--- src/rtl/gray_pkg.sv ---
// gray_pkg: shared definitions for the Gray/binary conversion pipeline.
//   mode_e            - per-beat conversion direction
//   GRAY_MAX_W        - widest data path the helpers below accept
//   popcount_is_one() - true when exactly one bit of vec is set
package gray_pkg;

  typedef enum logic {
    MODE_G2B = 1'b0,
    MODE_B2G = 1'b1
  } mode_e;

  localparam int unsigned GRAY_MAX_W = 64;

  // Callers zero-extend their N-bit vector to GRAY_MAX_W; extra zeros do not
  // change the answer. A single set bit is the only non-zero value v with
  // v & (v-1) == 0.
  function automatic logic popcount_is_one(input logic [GRAY_MAX_W-1:0] vec);
    return (vec != '0) && ((vec & (vec - GRAY_MAX_W'(1))) == '0);
  endfunction

endpackage

--- src/rtl/gray_conv_stage.sv ---
// gray_conv_stage: one elastic register stage of the Gray/binary pipeline.
//   Resolves Gray->binary bits HI..LO (MSB first) and registers the beat.
//   A stage whose HI is N-1 also finishes binary->Gray; otherwise B2G beats
//   pass through unchanged. Empty ranges (HI < LO) make the stage a pure delay.
// Ports:
//   clk, rst           clock, synchronous active-high reset
//   i_valid / o_ready  upstream handshake
//   i_raw, i_part      original input value, partially resolved result
//   i_mode, i_err      direction and step-error flag travelling with the beat
//   o_valid / i_ready  downstream handshake
//   o_raw, o_part, o_mode, o_err  registered beat
module gray_conv_stage
  import gray_pkg::*;
#(
  parameter int unsigned N  = 4,
  parameter int          LO = 0,
  parameter int          HI = 3
) (
  input  logic         clk,
  input  logic         rst,
  input  logic         i_valid,
  output logic         o_ready,
  input  logic [N-1:0] i_raw,
  input  logic [N-1:0] i_part,
  input  logic         i_mode,
  input  logic         i_err,
  output logic         o_valid,
  input  logic         i_ready,
  output logic [N-1:0] o_raw,
  output logic [N-1:0] o_part,
  output logic         o_mode,
  output logic         o_err
);

  logic         r_valid;
  logic [N-1:0] r_raw;
  logic [N-1:0] r_part;
  logic         r_mode;
  logic         r_err;
  // One spare zero bit above the MSB lets the top bit use the same
  // b[i] = b[i+1] ^ g[i] rule as every other bit.
  logic [N:0]   w_ext;

  always_comb begin
    w_ext = {1'b0, i_part};
    if (i_mode == MODE_B2G) begin
      if (HI == int'(N) - 1) w_ext[N-1:0] = i_raw ^ (i_raw >> 1);
    end else begin
      for (int unsigned j = 0; j < N; j++) begin
        if ((int'(N - 1 - j) <= HI) && (int'(N - 1 - j) >= LO))
          w_ext[N-1-j] = w_ext[N-j] ^ i_raw[N-1-j];
      end
    end
  end

  assign o_ready = !r_valid || i_ready;

  always_ff @(posedge clk) begin
    if (rst) begin
      r_valid <= 1'b0;
      r_raw   <= '0;
      r_part  <= '0;
      r_mode  <= 1'b0;
      r_err   <= 1'b0;
    end else if (o_ready) begin
      r_valid <= i_valid;
      if (i_valid) begin
        r_raw  <= i_raw;
        r_part <= w_ext[N-1:0];
        r_mode <= i_mode;
        r_err  <= i_err;
      end
    end
  end

  assign o_valid = r_valid;
  assign o_raw   = r_raw;
  assign o_part  = r_part;
  assign o_mode  = r_mode;
  assign o_err   = r_err;

endmodule

--- src/rtl/gray_code_pipe.sv ---
// gray_code_pipe: elastic pipelined Gray<->binary converter with a Gray-step
// checker. Latency STAGES cycles, 1 beat/clk throughput.
// Ports:
//   clk, rst                       clock, synchronous active-high reset
//   in_valid/in_ready              input handshake
//   in_data, in_mode               value and direction (0 G2B, 1 B2G)
//   out_valid/out_ready            output handshake
//   out_data, out_mode             converted value and carried direction
//   out_step_err                   beat's Gray value differed from the previous
//                                  accepted beat's in other than exactly 1 bit
module gray_code_pipe
  import gray_pkg::*;
#(
  parameter int unsigned N        = 4,
  parameter int unsigned STAGES   = 2,
  parameter int unsigned CHECK_EN = 1
) (
  input  logic         clk,
  input  logic         rst,
  input  logic         in_valid,
  output logic         in_ready,
  input  logic [N-1:0] in_data,
  input  logic         in_mode,
  output logic         out_valid,
  input  logic         out_ready,
  output logic [N-1:0] out_data,
  output logic         out_mode,
  output logic         out_step_err
);

  // Bits resolved per stage for the G2B prefix chain.
  localparam int unsigned C = (N - 1 + STAGES - 1) / STAGES;

  logic         w_valid [STAGES+1];
  logic         w_ready [STAGES+1];
  logic [N-1:0] w_raw   [STAGES+1];
  logic [N-1:0] w_part  [STAGES+1];
  logic         w_mode  [STAGES+1];
  logic         w_err   [STAGES+1];

  logic [N-1:0] w_gray;
  logic [N-1:0] r_prev_gray;
  logic         r_have_prev;
  logic         w_chk_err;
  logic [N-1:0] w_unused_raw;

  // Checker: compares against the previous accepted beat of either mode.
  assign w_gray    = (in_mode == MODE_B2G) ? (in_data ^ (in_data >> 1)) : in_data;
  assign w_chk_err = (CHECK_EN != 0) && r_have_prev &&
                     !popcount_is_one(GRAY_MAX_W'(w_gray ^ r_prev_gray));

  always_ff @(posedge clk) begin
    if (rst) begin
      r_prev_gray <= '0;
      r_have_prev <= 1'b0;
    end else if (in_valid && w_ready[0]) begin
      r_prev_gray <= w_gray;
      r_have_prev <= 1'b1;
    end
  end

  assign w_valid[0]      = in_valid;
  assign in_ready        = w_ready[0];
  assign w_raw[0]        = in_data;
  assign w_part[0]       = '0;
  assign w_mode[0]       = in_mode;
  assign w_err[0]        = w_chk_err;
  assign w_ready[STAGES] = out_ready;

  for (genvar k = 0; k < int'(STAGES); k++) begin : g_stage
    // Last stage always reaches bit 0 so the chain completes even when
    // STAGES*C < N.
    localparam int HI_K = int'(N) - 1 - k * int'(C);
    localparam int LO_K = (k == int'(STAGES) - 1) ? 0 : int'(N) - int'(C) * (k + 1);

    gray_conv_stage #(.N(N), .LO(LO_K), .HI(HI_K)) u_stage (
      .clk    (clk),
      .rst    (rst),
      .i_valid(w_valid[k]),
      .o_ready(w_ready[k]),
      .i_raw  (w_raw[k]),
      .i_part (w_part[k]),
      .i_mode (w_mode[k]),
      .i_err  (w_err[k]),
      .o_valid(w_valid[k+1]),
      .i_ready(w_ready[k+1]),
      .o_raw  (w_raw[k+1]),
      .o_part (w_part[k+1]),
      .o_mode (w_mode[k+1]),
      .o_err  (w_err[k+1])
    );
  end

  assign w_unused_raw = w_raw[STAGES];

  assign out_valid    = w_valid[STAGES];
  assign out_data     = w_part[STAGES];
  assign out_mode     = w_mode[STAGES];
  assign out_step_err = w_err[STAGES];

endmodule

--- config.mk ---
export PLATFORM = asap7
export DESIGN_NAME = gray_code_pipe
export DESIGN_NICKNAME = d
export VERILOG_FILES = /design/src/rtl/gray_pkg.sv /design/src/rtl/gray_conv_stage.sv /design/src/rtl/gray_code_pipe.sv
export SDC_FILE = /design/constraint.sdc
export NUM_CORES = 1
export LEC_CHECK = 0
export BUFFER_PORTS_ARGS = -buffer_cell BUFx2_ASAP7_75t_R
export CORE_ASPECT_RATIO = 0.5
export CORE_MARGIN = 0.75
export CORE_UTILIZATION = 45
export CORNER = BC
export CTS_CLUSTER_SIZE = 24
export DETAILED_ROUTE_END_ITERATION = 16
export PLACE_DENSITY_LB_ADDON = 0.08
export SYNTH_ARGS = -nofsm -noshare
export SYNTH_HDL_FRONTEND = slang
export SYNTH_SLANG_ARGS = --single-unit
--- constraint.sdc ---
# times in ps, capacitances in fF
create_clock -name clk -period 440 [get_ports clk]
set_clock_uncertainty 15 [all_clocks]
set_input_delay 88 -clock clk [delete_from_list [all_inputs] [get_ports clk]]
set_output_delay 88 -clock clk [all_outputs]
set_load 0.5 [all_outputs]
==> results of run 1 <==
-- through the flow --
step | hold slack, ps | instances | setup WS (ps) | utilization (%)
2_1_floorplan | 19.5 | 129 | 207 | -
4_1_cts | 22.4 | 172 | 179 | 52.7
5_1_grt | 23.6 | 172 | 175 | 52.7
3_5_place_dp | 21.5 | 168 | 178 | 51.9
6_report | 22.1 | 172 | 180 | 52.7
3_3_place_gp | 20.8 | 168 | 178 | 51.9
-- final cells by class --
| type | instances | share of cell area (%) |
|---|---|---|
| Multi-Input combinational cell | 83 | 50.9 |
| Sequential cell | 20 | 31.8 |
| Timing Repair Buffer | 16 | 6.36 |
| Tap cell | 30 | 4.77 |
| Inverter | 19 | 4.53 |
| Clock buffer | 3 | 1.19 |
| Clock inverter | 1 | 0.398 |
-- cell usage after synthesis (all sizes together) --
| master | n | area share, % |
|---|---|---|
| DFFHQN | 20 | 35 |
| INV | 19 | 5.0 |
| OA211 | 16 | 11 |
| NAND2 | 15 | 7.8 |
| BUF | 7 | 4.5 |
| XNOR2 | 7 | 7.0 |
| XOR2 | 7 | 6.7 |
| NOR2 | 6 | 3.1 |
| OA21 | 5 | 3.0 |
| OR3 | 5 | 2.6 |
| AND3 | 4 | 2.1 |
| AND2 | 3 | 1.6 |
| AND4 | 3 | 1.8 |
| AO21 | 3 | 1.6 |
| AOI21 | 3 | 2.1 |
| AO221 | 1 | 0.87 |
| AO32 | 1 | 0.70 |
| AOI211 | 1 | 1.0 |
| OA31 | 1 | 1.3 |
| OAI21 | 1 | 0.70 |
| OR2 | 1 | 0.52 |
-- final timing paths --
path	end	slack (ps)
worst max-delay path	in_ready	180
worst min-delay path	r_have_prev	22
worst max register to register	g_stage[0].u_stage.o_err	236
worst min register to register	r_have_prev	22
-- metal layers --
metal	global-route usage, %	routed length [um]
M2	15.8	129
M3	9.17	107
M4	2.33	19
M5	1.88	8
M6	0	0
M7	0	0
-- sequential cells by signal, indices dropped and copies added (netlist names) --
register                 count
r_prev_gray                  4
g_stage.u_stage.o_part       7
r_have_prev                  1
g_stage.u_stage.o_raw        2
g_stage.u_stage.o_valid      2
g_stage.u_stage.o_mode       2
g_stage.u_stage.o_err        2
-- logic make-up (layout without fill, tap and decap cells) --
kind of cell,count (synthesis),count (layout),share of synthesized area (%)
and+or+nand+nor,37,37,19.6
AOI/OAI and AO/OA,32,32,22.5
buffers and inverters,26,39,9.49
DFF,20,20,34.8
xor gates and xnor gates,14,14,13.7
-- power by group --
part | switching [W] | leakage, nW | internal, W
combinational | 0.0000182 | 8.11 | 0.0000230
sequential | 0.00000423 | 3.22 | 0.0000740
clock | 0.0000238 | 0.179 | 0.0000106
-- cell usage in the layout, fill, tap and decap left out, drive strengths merged --
master  synthesis  final
DFFHQN         20     20
INV            19     20
BUF             7     19
OA211          16     16
NAND2          15     15
XOR2            7      7
XNOR2           7      7
NOR2            6      6
OR3             5      5
OA21            5      5
AND3            4      4
AO21            3      3
AOI21           3      3
AND2            3      3
AND4            3      3
OR2             1      1
AOI211          1      1
OA31            1      1
AO221           1      1
AO32            1      1
OAI21           1      1
==> flow_metrics.env, run 1 <==
export IMPL_fmax_ghz=3.84
export IMPL_power_total_w=0.000154
export IMPL_globalplace_congestion=0.531
export IMPL_fin_setup_tns_ps=0
export IMPL_first_iter_violations=23
export IMPL_postCtsHoldBufs=0
export IMPL_diodes=0
export IMPL_clk_path_buf_depth=2
export IMPL_p_per_area_mw_per_mm2=8400
export IMPL_outcome="finished, final reports clean"
export IMPL_clkTransAtPathRegs_ps=27
export IMPL_vdd_drop_max_mv=1.54
export IMPL_cts_made_buffers=3
export IMPL_critPathLaunch="out_ready"
export IMPL_clkSinkCount=20
export IMPL_worstReg2RegStart="g_stage[0].u_stage.o_valid"
export IMPL_cts_root_buf="BUFx2"
export IMPL_cts_setup_buffers=0
export IMPL_pin_count=17
export IMPL_ys_seq_elements=20
export IMPL_core_sq_um=34.8
export IMPL_cap_violations=0
export IMPL_ys_seq_area_share_pct=34.8
export IMPL_rr_worst_depth=5
export IMPL_crit_chain="BUFx2, OR3x1, BUFx2"
export IMPL_synth_area_sq_um=16.8
export IMPL_ff_latch_area_sq_um=5.83
export IMPL_clk_latency_ps=35
export IMPL_cp_max_fo=7
export IMPL_drive_gt1_share_pct=40.1
export IMPL_syn_inst=129
export IMPL_yosys_warnings=1
export IMPL_slew_viol_final=0
export IMPL_wl_per_cell_um=1.53
export IMPL_end_kind="output pin"
export IMPL_viasPerCell=6.29
export IMPL_avgSynthCellArea_sq_um=0.130
export IMPL_cp_num_cells=3
export IMPL_post_route_period_util_pct=59.2
export IMPL_grt_pass1_wl_um=434
export IMPL_cts_tree="done"
export IMPL_final_min_clock_period_ps=260
export IMPL_port_buffers=16
export IMPL_grt_setup_unrepaired="no"
export IMPL_fp_dieW_um=10.1
export IMPL_ctsResizeCount=0
export IMPL_stdcell_area_sq_um=18.3
export IMPL_ant_nets=0
export IMPL_hold_viol=0
export IMPL_remaining_drc_errors=0
export IMPL_overflow=0
export IMPL_critical_path_required_ps=337
export IMPL_p_leak_nw=11.5
export IMPL_rows=15
export IMPL_hold_path_startpoint="r_have_prev"
export IMPL_grt_max_degree=17
export IMPL_start_util_pct=48.2
export IMPL_worst_pin_slew_ps=76.9
export IMPL_holdPathStages=1
export IMPL_dp_hpwl_um=194
export IMPL_arrival_ps=157
export IMPL_final_net_count=152
export IMPL_h_tree_depth=1
export IMPL_cpLargestDelayFamily="simple AND/OR/NAND/NOR gates"
export IMPL_die_height_um=5.81
export IMPL_wl_um=263
export IMPL_dieArea_sq_um=58.9
export IMPL_cp_slowest_cell="OR3x1"
export IMPL_area_delta_synth_final_pct=9.40
export IMPL_synthDistinctLibCells=24
export IMPL_max_stage_delay_ps=35
export IMPL_slew_headroom_pct=76.0
export IMPL_synth_nets=138
export IMPL_grt_pass1_vias=955
export IMPL_track_usage_pct=5.91
export IMPL_dpl_cell_area_sq_um=18.0
export IMPL_fill_cells=201
export IMPL_hp_class="register to register"
export IMPL_drtPass1Iterations=2
export IMPL_vias=1082
export IMPL_path_buf_inv=2
export IMPL_crit_path_start_kind="primary input"
export IMPL_path_common_cell="BUFx2"
export IMPL_multi_input_area_sq_um=9.33
export IMPL_path_class="primary input to output pin"
export IMPL_finalSetupViolCount=0
Power figures use the tool's default switching activity.
==> run 2: changes to the inputs <==
--- a/config.mk
+++ b/config.mk
@@ -5,6 +5,7 @@
 export SDC_FILE = /design/constraint.sdc
 export NUM_CORES = 1
 export LEC_CHECK = 0
+export ABC_AREA = 1
 export BUFFER_PORTS_ARGS = -buffer_cell BUFx2_ASAP7_75t_R
 export CORE_ASPECT_RATIO = 0.5
 export CORE_MARGIN = 0.75
==> constraint.sdc (replaced) <==
# times in ps, capacitances in fF
create_clock -name clk -period 210 [get_ports clk]
set_clock_uncertainty 15 [all_clocks]
set_input_delay 42 -clock clk [delete_from_list [all_inputs] [get_ports clk]]
set_output_delay 42 -clock clk [all_outputs]
set_load 0.5 [all_outputs]
==> run 2 against run 1 <==
Against the previous run:
- sequential power up 110%
- flip-flop and latch count unchanged
- synthesized cell count down 14%
- critical path depth up 1
- wire length down 18%
- first-iteration DRC count down 26%
- hold slack worse by 16 ps
- critical path type is now register to output pin
- largest cell class unchanged
==> flow_metrics.env, run 2 <==
export IMPL_slew_viol_final=0
export IMPL_yosys_warnings=1
export IMPL_hold_path_startpoint="in_valid"
export IMPL_post_route_period_util_pct=91.5
export IMPL_cts_tree="done"
export IMPL_p_leak_nw=9.92
export IMPL_seqPwrFrac_pct=51.7
export IMPL_wl_m2_um=101
export IMPL_worstReg2RegStart="g_stage[1].u_stage.o_valid"
export IMPL_synthFlopType="DFFHQNx1"
export IMPL_remaining_drc_errors=0
export IMPL_rows=14
export IMPL_p_per_area_mw_per_mm2=18500
export IMPL_cp_max_fo=3
export IMPL_synth_xor_area_share_pct=9.05
export IMPL_grt_pass1_wl_um=387
export IMPL_path_class="register to output pin"
export IMPL_worst_pin_slew_ps=48.1
export IMPL_end_kind="output pin"
export IMPL_p_int_w=0.000217
export IMPL_syn_inst=111
export IMPL_dr_wl_m4_um=16
export IMPL_r2r_setup_slack_ps=31
export IMPL_cap_violations=0
export IMPL_vdd_drop_max_mv=4.46
export IMPL_clk_latency_ps=35
export IMPL_die_height_um=5.60
export IMPL_wl_um=215
export IMPL_grt_max_degree=14
export IMPL_cts_made_buffers=3
export IMPL_diodes=0
export IMPL_largest_reg_flops=7
export IMPL_slew_headroom_pct=85.0
export IMPL_pre_cts_slack_ps=9.10
export IMPL_postCtsHoldBufs=0
export IMPL_cts_root_buf="BUFx2"
export IMPL_combPwrFrac_pct=25.8
export IMPL_setup_ws_ps=17.9
export IMPL_ys_seq_elements=20
export IMPL_outcome="finished, final reports clean"
export IMPL_viasPerCell=5.74
export IMPL_p_sw_w=0.0000984
export IMPL_core_sq_um=30.8
export IMPL_holdPathStages=2
export IMPL_grt_setup_unrepaired="no"
export IMPL_port_buffers=16
export IMPL_drive_gt1_share_pct=38.0
export IMPL_fp_dieW_um=9.71
export IMPL_synth_area_leaders="DFFHQNx1, OA21x2, AOI21x1"
export IMPL_synth_compound_area_share_pct=31.6
export IMPL_hp_class="primary input to register"
export IMPL_clkSinkCount=20
export IMPL_avgSynthCellArea_sq_um=0.136
export IMPL_p_sw_share_pct=31.2
export IMPL_wl_per_cell_um=1.37
export IMPL_synth_common_cells="DFFHQNx1, INVx1, OA21x2, AOI21x1, AO21x1"
export IMPL_cts_setup_buffers=0
export IMPL_track_usage_pct=5.63
export IMPL_synthDistinctLibCells=22
export IMPL_overflow=0
export IMPL_ys_seq_area_share_pct=38.5
export IMPL_synth_comb_area_leader="compound AO/OA/AOI/OAI gates"
export IMPL_start_util_pct=49.1
export IMPL_clkTransAtPathRegs_ps=28
export IMPL_ant_nets=0
export IMPL_fmax_ghz=5.21
export IMPL_synth_nets=120
export IMPL_final_min_clock_period_ps=192
export IMPL_vias=901
export IMPL_async_flop_share_pct=0
export IMPL_wl_m3_um=93
export IMPL_hold_viol=0
export IMPL_dp_hpwl_um=175
export IMPL_arrival_ps=135
export IMPL_layout_common_cells="INVx1, DFFHQNx1, BUFx2, OA21x2, AOI21x1"
export IMPL_final_net_count=139
export IMPL_r2r_end="g_stage[0].u_stage.o_part[0]"
export IMPL_synthAdderAreaFrac_pct=0
export IMPL_stdcell_area_sq_um=17.0
export IMPL_h_tree_depth=1
export IMPL_dpl_cell_area_sq_um=16.7
export IMPL_synth_simple_area_share_pct=10.6
export IMPL_rr_worst_depth=7
export IMPL_globalplace_congestion=0.545
export IMPL_synth_area_sq_um=15.1
export IMPL_yosysTopAreaCell="DFFHQNx1"
export IMPL_crit_path_start_kind="register"
export IMPL_clk_path_buf_depth=2
export IMPL_area_delta_synth_final_pct=12.4
export IMPL_p_clk_share_pct=22.5
export IMPL_dieArea_sq_um=54.4
export IMPL_drtPass1Iterations=2
export IMPL_synth_top_area_share_pct=38.5
export IMPL_ctsResizeCount=0
export IMPL_holdPathEnd="g_stage[0].u_stage.o_valid"
export IMPL_grt_pass1_vias=878
export IMPL_finalSetupViolCount=0
export IMPL_fin_setup_tns_ps=0
export IMPL_pin_count=17
export IMPL_critical_path_required_ps=153
export IMPL_first_iter_violations=17
[run 2: cell types whose count changed after synthesis, sizes merged, moves of 2 or more]
| cell | change |
|---|---|
| AND4 | -3 |
| XNOR2 | -6 |
| AO21 | +7 |
| NAND2 | -10 |
| OR3 | -5 |
| OA211 | -12 |
| AOI21 | +8 |
| INV | +3 |
| AND3 | -4 |
| OAI21 | +2 |
| OA21 | +9 |
| BUF | -4 |
[run 2: how the worst max path moves through the flow]
| stage | startpoint | endpoint | slack, ps | cells past startpoint |
|---|---|---|---|---|
| 4_1_cts | g_stage[1].u_stage.o_valid | in_ready | 17 | 4 |
| 5_1_grt | g_stage[1].u_stage.o_valid | in_ready | 13 | 4 |
| 6_report | g_stage[1].u_stage.o_valid | in_ready | 18 | 4 |
| 3_5_place_dp | in_mode | g_stage[0].u_stage.o_err | 9 | 8 |
| 3_3_place_gp | in_mode | g_stage[0].u_stage.o_err | 10 | 8 |
| 2_1_floorplan | in_mode | g_stage[0].u_stage.o_err | 29 | 8 |
[run 2: metrics by stage]
stage	std cells	utilization, %	hold slack, ps	power, W
floorplan	111	-	20.1	0.000239
global placement	153	54.3	21.3	0.000250
detailed placement	153	54.3	21.6	0.000251
CTS	157	55.3	5.22	0.000319
global route	157	55.3	4.19	0.000327
finish	157	55.3	5.87	0.000316
[run 2: power by group through the flow]
stage,sequential (W),combinational [W],clock (W)
2_1_floorplan,0.000168,0.0000712,0
3_3_place_gp,0.000168,0.0000817,0
3_5_place_dp,0.000169,0.0000821,0
4_1_cts,0.000163,0.0000822,0.0000735
5_1_grt,0.000164,0.0000862,0.0000768
6_report,0.000163,0.0000815,0.0000710
[run 2: logic make-up after synthesis]
kind of cell	after synthesis
DFF	20
xor gates and xnor gates	8
buffers and inverters	25
AOI/OAI and AO/OA	44
and+or+nand+nor	14
[run 2: cell type report]
type	count	area, sq um
clock buffer	3	0.219
clock inverter	1	0.0729
fill	182	13.8
inverter	22	1.08
multi-input combinational	66	7.76
sequential	20	5.83
tap	28	0.816
timing repair buffer	17	1.25
[run 2: critical path, stage by stage (launching register included)]
cell      delay, ps
DFFHQNx1         48
NOR2x2           14
AND2x4           19
INVx5             5
BUFx2            12
[run 2: layer usage]
layer	GRT usage [%]	vias up	part of all wire, %
M1	-	385	-
M2	12.9	475	47
M3	10.4	32	43
M4	3.07	9	7.4
M5	0.791	0	1.4
M6	0	0	0
M7	0	-	0
==> run 3: changes to the inputs <==
--- a/config.mk
+++ b/config.mk
@@ -14,6 +14,7 @@
 export CTS_CLUSTER_SIZE = 24
 export DETAILED_ROUTE_END_ITERATION = 16
 export PLACE_DENSITY_LB_ADDON = 0.08
+export RECOVER_POWER = 100
 export SYNTH_ARGS = -nofsm -noshare
 export SYNTH_HDL_FRONTEND = slang
 export SYNTH_SLANG_ARGS = --single-unit
==> constraint.sdc (replaced) <==
# times in ps, capacitances in fF
create_clock -name clk -period 217 [get_ports clk]
set_clock_uncertainty 15 [all_clocks]
set_input_delay 43.4 -clock clk [delete_from_list [all_inputs] [get_ports clk]]
set_output_delay 43.4 -clock clk [all_outputs]
set_load 0.5 [all_outputs]
==> run 3 against run 2 <==
Against the previous run:
- sequential share of layout area up 0.48 points
- flip-flop and latch count unchanged
- register-to-register slack got worse by 12 ps
- sequential power fell by 3%
- core utilization fell by 0.76 points
- largest cell class unchanged
==> flow_metrics.env, run 3 (synthesis results as in run 2) <==
export IMPL_outcome="finished, final reports clean"
export IMPL_dp_hpwl_um=166
export IMPL_arrival_ps=218
export IMPL_post_route_period_util_pct=91.4
export IMPL_r2r_setup_slack_ps=19
export IMPL_grt_setup_unrepaired="no"
export IMPL_dieArea_sq_um=54.4
export IMPL_wl_m2_um=103
export IMPL_ff_latch_area_sq_um=5.83
export IMPL_ant_nets=0
export IMPL_h_tree_depth=1
export IMPL_p_clk_share_pct=22.6
export IMPL_p_sw_share_pct=31.2
export IMPL_start_util_pct=49.1
export IMPL_globalplace_congestion=0.540
export IMPL_cts_root_buf="BUFx2"
export IMPL_hp_class="primary input to register"
export IMPL_combPwrFrac_pct=25.4
export IMPL_clk_latency_ps=36
export IMPL_p_sw_w=0.0000947
export IMPL_vdd_drop_max_mv=3.41
export IMPL_r2r_end="g_stage[0].u_stage.o_part[0]"
export IMPL_wl_per_cell_um=1.33
export IMPL_final_net_count=138
export IMPL_clkTransAtPathRegs_ps=28
export IMPL_finalSetupViolCount=0
export IMPL_first_iter_violations=8
export IMPL_final_min_clock_period_ps=198
export IMPL_core_sq_um=30.8
export IMPL_worstReg2RegStart="g_stage[1].u_stage.o_valid"
export IMPL_vias=913
export IMPL_fin_util_pct=54.5
export IMPL_crit_path_start_kind="register"
export IMPL_fmax_ghz=5.04
export IMPL_p_per_area_mw_per_mm2=18100
export IMPL_slew_viol_final=0
export IMPL_grt_pass1_wl_um=375
export IMPL_fp_dieW_um=9.71
export IMPL_area_delta_synth_final_pct=10.9
export IMPL_dr_wl_m4_um=17
export IMPL_setup_worst_path_end="g_stage[0].u_stage.o_part[0]"
export IMPL_clk_path_buf_depth=2
export IMPL_multi_input_area_sq_um=7.61
export IMPL_fill_cells=178
export IMPL_drive_gt1_share_pct=37.5
export IMPL_p_leak_nw=9.60
export IMPL_viasPerCell=5.85
export IMPL_ctsResizeCount=0
export IMPL_rows=14
export IMPL_seqPwrFrac_pct=52.0
export IMPL_worst_pin_slew_ps=51.1
export IMPL_diodes=0
export IMPL_cts_tree="done"
export IMPL_fin_setup_tns_ps=0
export IMPL_power_total_w=0.000304
export IMPL_rr_worst_depth=7
export IMPL_largest_reg_flops=7
export IMPL_clkSinkCount=20
export IMPL_cp_max_fo=13
export IMPL_drtPass1Iterations=2
export IMPL_path_class="register to register"
export IMPL_critical_path_required_ps=237
export IMPL_critPathLaunch="g_stage[1].u_stage.o_valid"
export IMPL_cts_setup_buffers=0
export IMPL_wl_m3_um=84
export IMPL_die_height_um=5.60
export IMPL_pin_count=17
export IMPL_layout_common_cells="INVx1, DFFHQNx1, BUFx2, OA21x2, AOI21x1"
export IMPL_track_usage_pct=5.48
export IMPL_grt_max_degree=14
export IMPL_slew_headroom_pct=84.0
export IMPL_port_buffers=16
export IMPL_overflow=0
export IMPL_p_int_w=0.000209
export IMPL_postCtsHoldBufs=0
export IMPL_wl_um=208
export IMPL_remaining_drc_errors=0
export IMPL_end_kind="register"
export IMPL_hold_viol=0
export IMPL_grt_pass1_vias=896
export IMPL_cap_violations=0
export IMPL_cts_made_buffers=3
## run 3: cell count changes in the layout (fill, tap and decap cells not counted)
cell    before  now
AND2x2       0    2
AND2x6       1    0
BUFx3        1    0
AND2x4       1    0
## run 3: area by class of cell
cell class / count / share of cell area, %
clock inverter: 1 / 0.434
timing repair buffer: 16 / 6.94
tap: 28 / 4.86
inverter: 22 / 6.42
clock buffer: 3 / 1.30
multi-input combinational: 66 / 45.3
sequential: 20 / 34.7
## run 3: worst max-delay path, stage by stage (launching register included)
cell      delay, ps
DFFHQNx1         48
NOR2x2           13
AND2x2           22
INVx5             6
AND2x2           30
INVx5            15
AO21x1           18
OA211x2          25
## run 3: worst min-delay path by stage
stage / end / cells past startpoint / startpoint / slack, ps
global route: g_stage[0].u_stage.o_valid / 2 / in_valid / 6
global placement: g_stage[1].u_stage.o_part[3] / 1 / g_stage[1].u_stage.o_part[3] / 21
CTS: g_stage[0].u_stage.o_valid / 2 / in_valid / 7
detailed placement: g_stage[1].u_stage.o_err / 1 / g_stage[1].u_stage.o_err / 21
finish: g_stage[0].u_stage.o_valid / 2 / in_valid / 7
floorplan: g_stage[1].u_stage.o_err / 1 / g_stage[1].u_stage.o_err / 20
## run 3: per-stage QoR
step	hold WS, ps	instances	cell area [sq um]	setup WS [ps]
2_1_floorplan	20.1	111	15.1	34.2
4_1_cts	7.15	156	16.9	23.7
5_1_grt	5.72	156	16.8	11.6
3_3_place_gp	21.3	152	16.7	16.6
3_5_place_dp	21.3	152	16.7	15.4
6_report	6.92	156	16.8	18.7
## run 3: routing by layer
layer	up-vias	global-route usage (%)	share of wire [%]
M7	-	0	0
M6	0	0	0
M5	0	0.879	1.4
M4	11	2.92	8.2
M3	33	10.2	40
M2	487	12.5	50
M1	382	-	-
## run 3: power groups by stage
stage / clock, W / combinational, W / sequential (W)
floorplan: 0 / 0.0000689 / 0.000162
global placement: 0 / 0.0000785 / 0.000163
detailed placement: 0 / 0.0000787 / 0.000163
CTS: 0.0000696 / 0.0000788 / 0.000158
global route: 0.0000736 / 0.0000817 / 0.000159
finish: 0.0000687 / 0.0000773 / 0.000158
